`src/rtl/pkt_sched_pkg.sv`:
```
// Shared constants for the packet tag scheduler: FSM encoding, channel IDs,
// parameter defaults and the interval-number step helper.
package pkt_sched_pkg;

  localparam logic [1:0] ST_IDLE  = 2'd0;
  localparam logic [1:0] ST_GRANT = 2'd1;
  localparam logic [1:0] ST_GAP   = 2'd2;

  localparam logic [7:0] CH0 = 8'd0;
  localparam logic [7:0] CH1 = 8'd1;

  localparam int unsigned GAP_DEF     = 32'd2;
  localparam logic [15:0] INT_MAX_DEF = 16'd999;

  // Next interval number; wraps to zero after max_v.
  function automatic logic [15:0] next_interval(input logic [15:0] cur,
                                                input logic [15:0] max_v);
    logic [15:0] nxt;
    if (cur == max_v) begin
      nxt = 16'd0;
    end else begin
      nxt = cur + 16'd1;
    end
    return nxt;
  endfunction

endpackage

```
`src/rtl/rr_arb2.sv`:
```
// Two-way round-robin selector. ptr names the channel that wins a tie;
// the owner flips it to the loser after every grant.
module rr_arb2 (
  input  logic req0,
  input  logic req1,
  input  logic ptr,
  output logic sel
);

  // Pick a channel: tie goes to ptr, otherwise the only requester.
  always_comb begin
    sel = 1'b0;
    if (req0 && req1) begin
      sel = ptr;
    end else if (req1) begin
      sel = 1'b1;
    end else begin
      sel = 1'b0;
    end
  end

endmodule

```
`src/rtl/packet_tag_scheduler.sv`:
```
// Interval tracker plus two-channel grant scheduler with a forced gap after
// every grant; all outputs come straight from flops.
module packet_tag_scheduler
  import pkt_sched_pkg::*;
#(
  parameter int unsigned GAP     = GAP_DEF,
  parameter logic [15:0] INT_MAX = INT_MAX_DEF
) (
  input  logic        clk,
  input  logic        clr,
  input  logic        pps,
  input  logic        int_start,
  input  logic        en,
  input  logic        req0,
  input  logic        req1,
  output logic        gnt0,
  output logic        gnt1,
  output logic        ev,
  output logic [7:0]  n_ch,
  output logic [15:0] Numb_inter,
  output logic        cnt_clr,
  output logic        int_wrap
);

  // The last GAP cycle doubles as an arbitration cycle, so grants land GAP+1 apart.
  localparam logic [3:0] GAP_LOAD = (GAP == 32'd0) ? 4'd0 : 4'(GAP - 32'd1);

  logic [1:0]  state_q, state_d;
  logic [3:0]  gap_cnt_q, gap_cnt_d;
  logic        rr_ptr_q, rr_ptr_d;
  logic        gnt0_q, gnt0_d;
  logic        gnt1_q, gnt1_d;
  logic        ev_q, ev_d;
  logic [7:0]  n_ch_q, n_ch_d;
  logic [15:0] numb_q, numb_d;
  logic        cnt_clr_q, cnt_clr_d;
  logic        wrap_q, wrap_d;
  logic        arb_sel;
  logic        can_grant;
  logic        grant_now;

  rr_arb2 u_arb (
    .req0 (req0),
    .req1 (req1),
    .ptr  (rr_ptr_q),
    .sel  (arb_sel)
  );

  assign can_grant = en & (req0 | req1) & ~pps & ~int_start;
  assign grant_now = can_grant &
                     ((state_q == ST_IDLE) | ((state_q == ST_GAP) & (gap_cnt_q == 4'd0)));

  // Next-state logic for interval tracking, FSM and grant outputs.
  always_comb begin
    state_d   = state_q;
    gap_cnt_d = gap_cnt_q;
    rr_ptr_d  = rr_ptr_q;
    gnt0_d    = 1'b0;
    gnt1_d    = 1'b0;
    n_ch_d    = n_ch_q;
    numb_d    = numb_q;
    wrap_d    = wrap_q;
    cnt_clr_d = pps | int_start;

    if (pps) begin
      numb_d = 16'd0;
      wrap_d = 1'b0;
    end else if (int_start) begin
      numb_d = next_interval(numb_q, INT_MAX);
      wrap_d = wrap_q | (numb_q == INT_MAX);
    end else begin
      numb_d = numb_q;
    end

    case (state_q)
      ST_IDLE: begin
        if (can_grant) begin
          state_d = ST_GRANT;
        end else begin
          state_d = ST_IDLE;
        end
      end
      ST_GRANT: begin
        if (GAP != 32'd0) begin
          state_d   = ST_GAP;
          gap_cnt_d = GAP_LOAD;
        end else begin
          state_d = ST_IDLE;
        end
      end
      ST_GAP: begin
        if (gap_cnt_q != 4'd0) begin
          gap_cnt_d = gap_cnt_q - 4'd1;
        end else if (can_grant) begin
          state_d = ST_GRANT;
        end else begin
          state_d = ST_IDLE;
        end
      end
      default: begin
        state_d   = ST_IDLE;
        gap_cnt_d = 4'd0;
      end
    endcase

    if (grant_now) begin
      gnt0_d   = ~arb_sel;
      gnt1_d   = arb_sel;
      n_ch_d   = arb_sel ? CH1 : CH0;
      rr_ptr_d = ~arb_sel;
    end else begin
      rr_ptr_d = rr_ptr_q;
    end

    ev_d = gnt0_d | gnt1_d;
  end

  // State and output registers; clr overrides everything and pulses cnt_clr.
  always_ff @(posedge clk) begin
    if (clr) begin
      state_q   <= ST_IDLE;
      gap_cnt_q <= 4'd0;
      rr_ptr_q  <= 1'b0;
      gnt0_q    <= 1'b0;
      gnt1_q    <= 1'b0;
      ev_q      <= 1'b0;
      n_ch_q    <= CH0;
      numb_q    <= 16'd0;
      cnt_clr_q <= 1'b1;
      wrap_q    <= 1'b0;
    end else begin
      state_q   <= state_d;
      gap_cnt_q <= gap_cnt_d;
      rr_ptr_q  <= rr_ptr_d;
      gnt0_q    <= gnt0_d;
      gnt1_q    <= gnt1_d;
      ev_q      <= ev_d;
      n_ch_q    <= n_ch_d;
      numb_q    <= numb_d;
      cnt_clr_q <= cnt_clr_d;
      wrap_q    <= wrap_d;
    end
  end

  assign gnt0       = gnt0_q;
  assign gnt1       = gnt1_q;
  assign ev         = ev_q;
  assign n_ch       = n_ch_q;
  assign Numb_inter = numb_q;
  assign cnt_clr    = cnt_clr_q;
  assign int_wrap   = wrap_q;

endmodule

```
`config.mk`:
```
export PLATFORM = ihp-sg13g2
export DESIGN_NAME = packet_tag_scheduler
export DESIGN_NICKNAME = d
export VERILOG_FILES = /design/src/rtl/pkt_sched_pkg.sv /design/src/rtl/rr_arb2.sv /design/src/rtl/packet_tag_scheduler.sv
export SDC_FILE = /design/constraint.sdc
export NUM_CORES = 1
export LEC_CHECK = 0
export ABC_AREA = 0
export BUFFER_PORTS_ARGS = -buffer_cell sg13g2_buf_2
export CORE_MARGIN = 30
export CORE_UTILIZATION = 45
export CTS_CLUSTER_SIZE = 6
export DETAILED_ROUTE_END_ITERATION = 12
export GPL_TIMING_DRIVEN = 0
export PLACE_DENSITY = 0.7
export SLEW_MARGIN = 20
export SYNTH_ARGS = -nofsm -noshare
export SYNTH_HDL_FRONTEND = slang
export SYNTH_SLANG_ARGS = --single-unit
```
`constraint.sdc`:
```
create_clock -name clk -period 1.26 [get_ports clk]
set_input_delay 0.126 -clock clk [delete_from_list [all_inputs] [get_ports clk]]
set_output_delay 0.126 -clock clk [all_outputs]
set_load 0.03 [all_outputs]
```
Word-level counts from Yosys, hierarchy flattened:

Index checks and enable logic that the tools add are counted.

* add/subtract/negate cells: 2
* multiply operators: 0
* divide/modulo/power cells: 0
* $lt $le $gt $ge: 0
* eq/ne operators: 5
* shift operators: 0
* mux-type cells: 11
* bitwise gates (word level): 14
* reduce and logical (&&, ||, !) cells: 6

Operator list (count)
* 16-bit by 1-bit adder with 16-bit output (second input constant): 1
* 16-bit by 10-bit equality test with 1-bit output (second input constant): 1
* 16-bit two-way mux: 1
* 4-bit case mux with 3 select lines: 1
* 1-bit two-way mux: 6
* 2-bit case mux with 3 select lines: 1
* 1-bit bitwise AND: 5
* 1-bit bitwise OR: 5
* 4-bit logical NOT: 1
* 4-bit two-way mux: 1
* 1-bit inverter: 4
* 4-bit nonzero test: 1
* 4-bit by 1-bit subtractor with 4-bit output (second input constant): 1
* 2-bit by 1-bit equality test with 1-bit output (second input constant): 1
* 2-bit equality test (second input constant): 1
* 2-bit logical NOT: 1
* 2-bit two-way mux: 1
* 2-bit by 1-bit inequality test with 1-bit output (second input constant): 1
* 2-bit inequality test (second input constant): 1
* 2-bit AND reduction: 1
* 2-bit OR reduction: 1
* 1-bit logical AND: 1

* flip-flop bits (word level): 36
* bits in latches: 0
* memory bits (writable): 0
* ROM bits: 0
* bits of input ports: 7
* memories: 0

Logic depth before layout (Yosys ltp):

Gate-level depths: netlist of the first run.

* depth after elaboration: 7
* gate-level depth with buffers: 5

Hierarchy:

Synthesis of the first run repeated with hierarchy kept, for this count alone.

* cell total of the unflattened synthesis: 152
* area, all modules: 2585.5 um^2

By module, submodules not included
* packet_tag_scheduler: times used 1, cells an instance 150, area each 2567.4 um^2, sequential area each 1420.7 um^2
* rr_arb2: times used 1, cells an instance 2, area each 18.1 um^2, sequential area each 0.0 um^2

Least setup slack after synthesis of the first run:

Ideal clock, no wire load.

* path kind: register -> register
* start: reg numb_q[0] (netlist: Numb_inter[0])
* end: reg numb_q[15] (netlist: Numb_inter[15])
* arrival time: 1.115 ns
* required time: 1.134 ns
* setup slack: 0.019 ns
* cell stages (with the launch flop): 5
* clock period less this slack: 1.241 ns
* cells stage by stage: dfrbpq_1 > nand4_1 > or4_2 > or3_1 > a21oi_1

* word-level cells in the longest chain between the ends: 2
* elaborated cells on any way between the ends: 3
* classes of those cells: add/sub (1); eq/ne (1); mux (1)

Ends and longest elaborated chain
* start: declaration: line packet_tag_scheduler.sv:35 `logic [15:0] numb_q, numb_d;`
* start signal: assignment: line packet_tag_scheduler.sv:139 `numb_q <= numb_d;`
* 16-bit by 1-bit adder with 16-bit output / 16-bit by 10-bit equality test with 1-bit output (equally long branches): line pkt_sched_pkg.sv:22, pkt_sched_pkg.sv:19
* 16-bit two-way mux *: line pkt_sched_pkg.sv:19 `if (cur == max_v) begin`

Mark *: on every way between the ends. The rest lies on a longest branch, timed or not.
A chain may end at the register's enable or synchronous reset.

Worst setup path after layout of the first run:

* start: reg numb_q[5] (netlist: Numb_inter[5])
* end: reg numb_q[15] (netlist: Numb_inter[15])

Same word-level chain as after synthesis.

==> impl_metrics.json, run 1 <==
{
  "core_area_um2": 5380,
  "crit_required_ps": 1350,
  "min_period_ps": 1160,
  "synth_area_leaders": "dfrbpq_1 (55%), nor2_1 (6.8%), xnor2_1 (4.5%)",
  "cp_slowest_cell": "or4_2",
  "path_max_fanout": 5,
  "syn_inst": 150,
  "diodes": 0,
  "drt-initial-drc-count": 22,
  "max_slew.worst_pin.slew_ps": 331,
  "reg2reg_slack_ps": 100,
  "synth_area_leader_cell": "dfrbpq_1",
  "clk_pin_slew_ps": 40,
  "routed_wl_um": 4870,
  "status": "completed",
  "top_layer_used": "Metal4",
  "die_h_um": 135,
  "initial_utilization_pct": 47.6,
  "worstSetupPathType": "reg -> reg",
  "cts_tree": "built",
  "timing.hold.ws_ps": 96.6,
  "fillers": 304,
  "final_nets": 238,
  "clock-root-buffer": "buf_4",
  "cp_data_arrival_time_ps": 1250,
  "grtUsageTotal_pct": 3.83,
  "avgViaCountPerCell": 4.88,
  "hold_depth": 3,
  "crit_path_end_kind": "flop",
  "timing.final.crit_share_pct": 92.2,
  "fin_setup_tns_ps": 0,
  "area_growth_syn_to_layout_pct": 27.8,
  "num_tap_cells": 0,
  "hold_buffers": 0,
  "synth_flop_cell": "dfrbpq_1",
  "r2r-end": "Numb_inter[15]$_SDFFE_PP0P_",
  "drv_fanout": 0,
  "synth.most_common_cell": "dfrbpq_1",
  "hpwlAfterDp_um": 3960,
  "hold_path.class": "in -> reg",
  "antenna_found_initial": 0,
  "ff2ff_path_depth": 4,
  "syn_area_per_cell_um2": 17.1,
  "yosys_warnings": 1,
  "synth_top_area_share_pct": 55.5,
  "antenna_left": 0,
  "htree_levels": 3,
  "vdd_drop_max_v": 0.00347,
  "rows": 19,
  "r2r_start": "Numb_inter[5]$_SDFFE_PP0P_",
  "start_kind": "flop",
  "crit_chain": "nand4_1, or4_2, or3_1, a21oi_1",
  "dieArea_um2": 18300,
  "metal3_length_um": 2070,
  "power_density_nw_per_um2": 560,
  "fp.dieW_um": 135,
  "final_max_slew_viol_count": 0,
  "path_delay_family": "simple AND/OR/NAND/NOR gates",
  "slowest_delay_ps": 320,
  "grt_max_degree": 9,
  "path_buf_inv": 0,
  "holdCritStartpoint": "req1",
  "ys_ff_latch": 29,
  "vias": 1131,
  "drive_gt1_share_pct": 18.1,
  "seq_area_um2": 1420,
  "yosysSeqAreaShare_pct": 55.5,
  "setup_viol_count_final": 0,
  "fmax_ghz": 0.861,
  "clockBufferDepth": 2,
  "max_slew_margin_pct": 86.8,
  "gp_congestion": 0.518,
  "drt-wirelength-per-cell_um": 21.0,
  "io_pins": 36,
  "synth_common_cells": "dfrbpq_1 (29), nor2_1 (24), inv_1 (10), nand2_1 (10), buf_1 (9)",
  "rsz0062_at_grt": "false",
  "route.metal4.wl_um": 76,
  "grt_pass1_vias": 1172,
  "finClkSkew_ps": 5.50,
  "clk_latency_ps": 220,
  "holdPathEnd": "gnt1$_SDFF_PP0_",
  "syn_area_um2": 2560,
  "grt_pass1_wl_um": 7440,
  "io_buffers": 28,
  "ys_types": 27,
  "hold_violations": 0,
  "cts_made_buffers": 9,
  "first_pass_iters": 3,
  "cap_violations": 0,
  "cts.sinks": 29,
  "overflow": 0,
  "multi_input_area_um2": 1010,
  "metal2Wirelength_um": 2720,
  "power_leakage_nw": 142,
  "drc": 0
}
## repair_timing
action	in CTS	in global routing
setup buffers	2	4
pin swaps	1	2
endpoints found under the setup margin	5	7
resized for setup	0	0
## worst max-delay path by stage
stage / startpoint / endpoint / cells after the start
finish: Numb_inter[5]$_SDFFE_PP0P_ / Numb_inter[15]$_SDFFE_PP0P_ / 4
global route: Numb_inter[5]$_SDFFE_PP0P_ / Numb_inter[11]$_SDFFE_PP0P_ / 5
CTS: Numb_inter[5]$_SDFFE_PP0P_ / Numb_inter[8]$_SDFFE_PP0P_ / 4
detailed placement: Numb_inter[0]$_SDFFE_PP0P_ / Numb_inter[14]$_SDFFE_PP0P_ / 4
global placement: Numb_inter[0]$_SDFFE_PP0P_ / Numb_inter[14]$_SDFFE_PP0P_ / 4
floorplan: Numb_inter[0]$_SDFFE_PP0P_ / Numb_inter[15]$_SDFFE_PP0P_ / 4
## registers in the layout, indices dropped and copies added, names as in the netlist
signal and cells:
gap_cnt_q 4, n_ch 1, cnt_clr 1, gnt0 1, state_q 2, rr_ptr_q 1, int_wrap 1, gnt1 1
Numb_inter 16, ev 1
## tightest hold or removal path: stages
cell and delay, ps:
buf_2 70, nand2_1 50, nor3_1 40
## routing by layer
layer,track usage (%),vias up
Metal2,9.61,473
Metal5,0,-
Metal3,6.09,12
Metal1,-,646
Metal4,0,0
## final cells by class
cell class	instances	share of cell area, %
repair buffers	36	9.70
inverters	10	1.66
clock inverters	3	0.499
multi-input cells	100	30.8
tie cells	36	7.98
plain buffers	9	2.00
clock buffers	9	3.99
flip-flops and latches	29	43.4
## cell families (layout without fill, tap and decap cells)
family / after synthesis / count (layout) / share of synthesized area (%)
simple gates: 72 / 72 / 25.6
buf+inv: 19 / 67 / 4.67
mux: 2 / 2 / 1.42
flops: 29 / 29 / 55.5
xor+xnor: 13 / 13 / 7.37
other cells: 2 / 36 / 0.567
compound gates: 13 / 13 / 4.89
## cells in the final DEF, fill, tap and decap left out, types with 3 or more instances in the layout
cell      instances
buf_2            31
dfrbpq_1         29
tiehi            29
nor2_1           24
buf_1            14
inv_1            13
nand2_1          10
buf_4             9
xnor2_1           8
tielo             7
nand2b_1          6
nand4_1           6
a21oi_1           6
nor4_1            5
nor3_1            5
o21ai_1           5
xor2_1            5
and2_1            3
nand3_1           3
## power by group
| part | switching, mW | total (mW) | internal (mW) |
|---|---|---|---|
| logic | 0.0542 | 0.0796 | 0.0254 |
| registers | 0.00446 | 1.26 | 1.25 |
| clock network | 0.228 | 0.496 | 0.268 |
| total | 0.287 | 1.83 | 1.54 |
## through the flow
step	cell area, µm²	setup WS, ps	power [mW]	instances	util (%)
2_1_floorplan	2810	19.0	1.32	184	-
3_3_place_gp	3060	-36.6	1.34	212	57.0
3_5_place_dp	3080	-46.2	1.35	214	57.2
4_1_cts	3240	64.1	1.84	228	60.3
5_1_grt	3270	8.32	1.89	232	60.9
6_report	3270	98.2	1.83	232	60.9
Power figures use the tool's default switching activity.
==> run 2: changes to the inputs <==
--- a/config.mk
+++ b/config.mk
@@ -13,6 +13,7 @@
 export DETAILED_ROUTE_END_ITERATION = 12
 export GPL_TIMING_DRIVEN = 0
 export PLACE_DENSITY = 0.7
+export SETUP_SLACK_MARGIN = 0.4
 export SLEW_MARGIN = 20
 export SYNTH_ARGS = -nofsm -noshare
 export SYNTH_HDL_FRONTEND = slang
==> impl_metrics.json, run 2 (synthesis results as in run 1) <==
{
  "fmax_ghz": 0.961,
  "routed_wl_um": 5650,
  "final_core_util_pct": 67.6,
  "vias": 1267,
  "hold_violations": 0,
  "antenna_found_initial": 0,
  "metal3_length_um": 2090,
  "route.metal4.wl_um": 111,
  "path_delay_family": "simple AND/OR/NAND/NOR gates",
  "cts_tree": "built",
  "ff2ff_path_depth": 5,
  "r2r-end": "Numb_inter[15]$_SDFFE_PP0P_",
  "antenna_left": 0,
  "first_pass_iters": 4,
  "r2r_start": "Numb_inter[0]$_SDFFE_PP0P_",
  "min_period_ps": 1040,
  "rsz0062_at_grt": "true",
  "final_nets": 257,
  "drc": 0,
  "timing.hold.ws_ps": 107,
  "fp.dieW_um": 135,
  "endpoint": "Numb_inter[15]$_SDFFE_PP0P_",
  "htree_levels": 3,
  "final_max_slew_viol_count": 0,
  "max_slew.worst_pin.slew_ps": 251,
  "crit_chain": "nand4_1, buf_2, or4_2, or3_1, a21oi_2",
  "start_kind": "flop",
  "drt-wirelength-per-cell_um": 22.2,
  "area_growth_syn_to_layout_pct": 41.9,
  "cp_data_arrival_time_ps": 1130,
  "grtUsageTotal_pct": 4.29,
  "final_cell_mix": "buf_2 (36), tiehi (29), buf_1 (28)",
  "path_buf_inv": 1,
  "crit_path_end_kind": "flop",
  "drive_gt1_share_pct": 33.7,
  "timing.final.crit_share_pct": 82.6,
  "mostFrequentLayoutCell": "buf_2",
  "core_area_um2": 5380,
  "finClkSkew_ps": 8.29,
  "num_tap_cells": 0,
  "overflow": 0,
  "metal2Wirelength_um": 3450,
  "hold_path.class": "in -> reg",
  "io_pins": 36,
  "cts_made_buffers": 9,
  "cap_violations": 0,
  "clockBufferDepth": 2,
  "crit_required_ps": 1350,
  "grt_pass1_wl_um": 8420,
  "power_leakage_nw": 128,
  "cp_slowest_cell": "or4_2",
  "setup_viol_count_final": 0,
  "hold_buffers": 0,
  "status": "completed",
  "initial_utilization_pct": 47.6,
  "worstSetupPathType": "reg -> reg",
  "diodes": 0,
  "fillers": 267,
  "cp.depth": 5,
  "max_slew_margin_pct": 90.0,
  "setup_ws_ps": 219,
  "path_max_fanout": 4,
  "rows": 19,
  "largest_reg_flops": 16,
  "clock-root-buffer": "buf_4",
  "reg2reg_slack_ps": 220,
  "startpoint": "Numb_inter[0]$_SDFFE_PP0P_",
  "grt_max_degree": 9,
  "drv_fanout": 0,
  "cts.sinks": 29,
  "vdd_drop_max_v": 0.00400,
  "gp_congestion": 0.486,
  "die_h_um": 135,
  "avgViaCountPerCell": 4.97,
  "slowest_delay_ps": 230,
  "drt-initial-drc-count": 74,
  "dp_slack_ps": -54.6,
  "io_buffers": 28,
  "total_power_mw": 1.89,
  "clk_pin_slew_ps": 40,
  "dieArea_um2": 18300,
  "grt_pass1_vias": 1224,
  "hpwlAfterDp_um": 4030,
  "power_density_nw_per_um2": 521,
  "clk_latency_ps": 210
}
## run 2: cell types whose count changed in the layout (fill, tap and decap cells not counted), sizes merged
cell / previous run / this run
buf: 54 / 77
## run 2: power breakdown
| group | total [mW] | internal [mW] | switching [mW] |
|---|---|---|---|
| clock network | 0.544 | 0.304 | 0.240 |
| registers | 1.26 | 1.25 | 0.00381 |
| logic | 0.0928 | 0.0318 | 0.0610 |
## run 2: cell type report
class / instances / area, µm² / area share [%]
plain buffers: 9 / 65.3 / 1.80
clock buffers: 13 / 160 / 4.39
clock inverters: 3 / 16.3 / 0.449
inverters: 10 / 54.4 / 1.50
multi-input cells: 100 / 1120 / 30.9
flip-flops and latches: 29 / 1440 / 39.7
tie cells: 36 / 261 / 7.19
repair buffers: 55 / 512 / 14.1
## run 2: worst min-delay path by stage
| stage | slack (ps) | to | start | cells past startpoint |
|---|---|---|---|---|
| global route | 100 | gnt1$_SDFF_PP0_ | req1 | 3 |
| floorplan | 220 | cnt_clr$_SDFF_PP1_ | int_start | 1 |
| global placement | 270 | gap_cnt_q[3]$_SDFFE_PP0P_ | gap_cnt_q[3]$_SDFFE_PP0P_ | 2 |
| finish | 110 | gnt1$_SDFF_PP0_ | req1 | 3 |
| detailed placement | 270 | gap_cnt_q[3]$_SDFFE_PP0P_ | gap_cnt_q[3]$_SDFFE_PP0P_ | 2 |
| CTS | 90 | gnt1$_SDFF_PP0_ | req1 | 3 |
## run 2: metrics by stage
stage          cell area (µm²)  cells  setup TNS (ps)
6_report                  3630    255               0
4_1_cts                   3470    248               0
2_1_floorplan             2830    184               0
3_5_place_dp              3100    214           -60.0
3_3_place_gp              3080    212           -8.65
5_1_grt                   3630    255               0
## run 2: metal layers
| layer | vias up | GRT usage [%] | share of wire (%) |
|---|---|---|---|
| Metal1 | 688 | - | - |
| Metal2 | 554 | 12.1 | 61 |
| Metal3 | 25 | 5.77 | 37 |
| Metal4 | 0 | 0 | 2.0 |
| Metal5 | - | 0 | 0 |
## run 2: timing repair
item                                    4_1_cts  5_1_grt
endpoints found under the setup margin       22       24
setup buffers                                18        7
gates resized for setup                       9       27
pin swaps                                     9       11
## run 2: worst register-to-register path, stage delays in order, from the launching register on
cell and delay, ps:
dfrbpq_2 190, nand4_1 140, buf_2 130, or4_2 230
or3_1 150, a21oi_2 70
==> run 3: changes to the inputs <==
==> constraint.sdc (replaced) <==
create_clock -name clk -period 1.01 [get_ports clk]
set_input_delay 0.101 -clock clk [delete_from_list [all_inputs] [get_ports clk]]
set_output_delay 0.101 -clock clk [all_outputs]
set_load 0.03 [all_outputs]
==> impl_metrics.json, run 3 (synthesis results as in run 1) <==
{
  "status": "complete, but fails checks",
  "violations": "negative setup slack",
  "rows": 19,
  "setup_viol_count_final": 6,
  "finClkSkew_ps": 8.04,
  "final_cell_mix": "buf_1 (32), tiehi (29), dfrbpq_2 (26)",
  "max_slew.worst_pin.slew_ps": 230,
  "grt_pass1_vias": 1363,
  "cts_made_buffers": 9,
  "dp_slack_ps": -272,
  "grt_pass1_wl_um": 9400,
  "clk_pin_slew_ps": 40,
  "fillers": 168,
  "path_max_fanout": 4,
  "timing.final.crit_share_pct": 109,
  "slowest_delay_ps": 270,
  "largest_reg_flops": 16,
  "power_density_nw_per_um2": 531,
  "max_slew_margin_pct": 90.8,
  "layout.cells.non_filler": 274,
  "clk_latency_ps": 220,
  "crit_path_end_kind": "flop",
  "rsz0062_at_grt": "true",
  "drv_fanout": 0,
  "io_buffers": 28,
  "gp_congestion": 0.508,
  "hold_path.class": "in -> reg",
  "r2r_start": "Numb_inter[2]$_SDFFE_PP0P_",
  "vdd_drop_max_v": 0.00510,
  "setup_ws_ps": -89.0,
  "initial_utilization_pct": 47.6,
  "total_power_mw": 2.40,
  "cp_data_arrival_time_ps": 1190,
  "fmax_ghz": 0.910,
  "clock-root-buffer": "buf_4",
  "path_delay_family": "simple AND/OR/NAND/NOR gates",
  "drt-wirelength-per-cell_um": 25.2,
  "num_tap_cells": 0,
  "grtUsageTotal_pct": 4.84,
  "min_period_ps": 1100,
  "grt_max_degree": 9,
  "path_buf_inv": 2,
  "crit_chain": "nand4_1, buf_2, or4_2, buf_1, xnor2_1, nor2_1",
  "vias": 1400,
  "hold_violations": 0,
  "cts_tree": "built",
  "holdPathEnd": "gnt1$_SDFF_PP0_",
  "clockBufferDepth": 2,
  "area_growth_syn_to_layout_pct": 76.5,
  "cap_violations": 0,
  "core_area_um2": 5380,
  "timing.hold.ws_ps": 74.3,
  "dp.cells": 214,
  "fp.dieW_um": 135,
  "die_h_um": 135,
  "first_pass_iters": 4,
  "hold_buffers": 0,
  "final_area_um2": 4520,
  "diodes": 0,
  "start_kind": "flop",
  "ff2ff_path_depth": 6,
  "power_leakage_nw": 109,
  "avgViaCountPerCell": 5.11,
  "routed_wl_um": 6910,
  "drt-initial-drc-count": 100,
  "holdCritStartpoint": "req1",
  "multi_input_area_um2": 1140,
  "dieArea_um2": 18300,
  "hold_depth": 3,
  "placed_area_um2": 3140,
  "worstSetupPathType": "reg -> reg",
  "antenna_found_initial": 0,
  "io_pins": 36,
  "final_core_util_pct": 84.1,
  "cp_slowest_cell": "or4_2",
  "final_max_slew_viol_count": 0,
  "fin_setup_tns_ps": -313,
  "drive_gt1_share_pct": 42.3,
  "reg2reg_slack_ps": -90,
  "htree_levels": 3,
  "seq_area_um2": 1470,
  "overflow": 0,
  "r2r-end": "Numb_inter[13]$_SDFFE_PP0P_",
  "antenna_left": 0,
  "cts.sinks": 29,
  "hpwlAfterDp_um": 3870,
  "drc": 0,
  "final_nets": 277,
  "mostFrequentLayoutCell": "buf_1",
  "crit_required_ps": 1100
}
run 3: cell count changes in the layout (fill, tap and decap cells not counted), sizes merged:
| cell | change |
|---|---|
| buf | +19 |
run 3: worst max path at each step:
stage                                           from                          end  cells after the start  slack, ps
after floorplan           Numb_inter[1]$_SDFFE_PP0P_  Numb_inter[14]$_SDFFE_PP0P_                      4       -110
after global placement                     int_start  Numb_inter[14]$_SDFFE_PP0P_                      5       -240
after detailed placement                   int_start  Numb_inter[14]$_SDFFE_PP0P_                      5       -270
after CTS                 Numb_inter[0]$_SDFFE_PP0P_  Numb_inter[15]$_SDFFE_PP0P_                      5        -20
after global routing      Numb_inter[2]$_SDFFE_PP0P_  Numb_inter[13]$_SDFFE_PP0P_                      6       -120
final                     Numb_inter[2]$_SDFFE_PP0P_  Numb_inter[13]$_SDFFE_PP0P_                      6        -90
run 3: tightest hold or removal path, stage by stage:
cell	delay (ps)
buf_2	70
nand2_1	50
nor3_2	40
run 3: per-layer routing:
metal | routed length, µm | track usage, % | part of all wire, %
Metal4 | 109 | 0.152 | 1.6
Metal2 | 4230 | 13.1 | 61
Metal5 | 0 | 0 | 0
Metal3 | 2570 | 6.86 | 37
run 3: what timing repair did:
| action | in CTS | in global routing |
|---|---|---|
| endpoints found under the setup margin | 48 | 50 |
| hold endpoints to repair | 0 | 0 |
| setup buffers | 30 | 15 |
| resized for setup | 89 | 34 |
| pin swaps | 17 | 18 |
run 3: area by class of cell:
cell class / count / share of cell area, %
flip-flops and latches: 29 / 32.5
repair buffers: 75 / 30.2
multi-input cells: 100 / 25.2
tie cells: 36 / 5.78
clock buffers: 12 / 3.37
plain buffers: 9 / 1.44
inverters: 10 / 1.20
clock inverters: 3 / 0.361
run 3: report_power, final:
part	switching (mW)	internal [mW]	total [mW]
logic	0.0840	0.0601	0.144
clock network	0.314	0.368	0.682
registers	0.00570	1.57	1.57
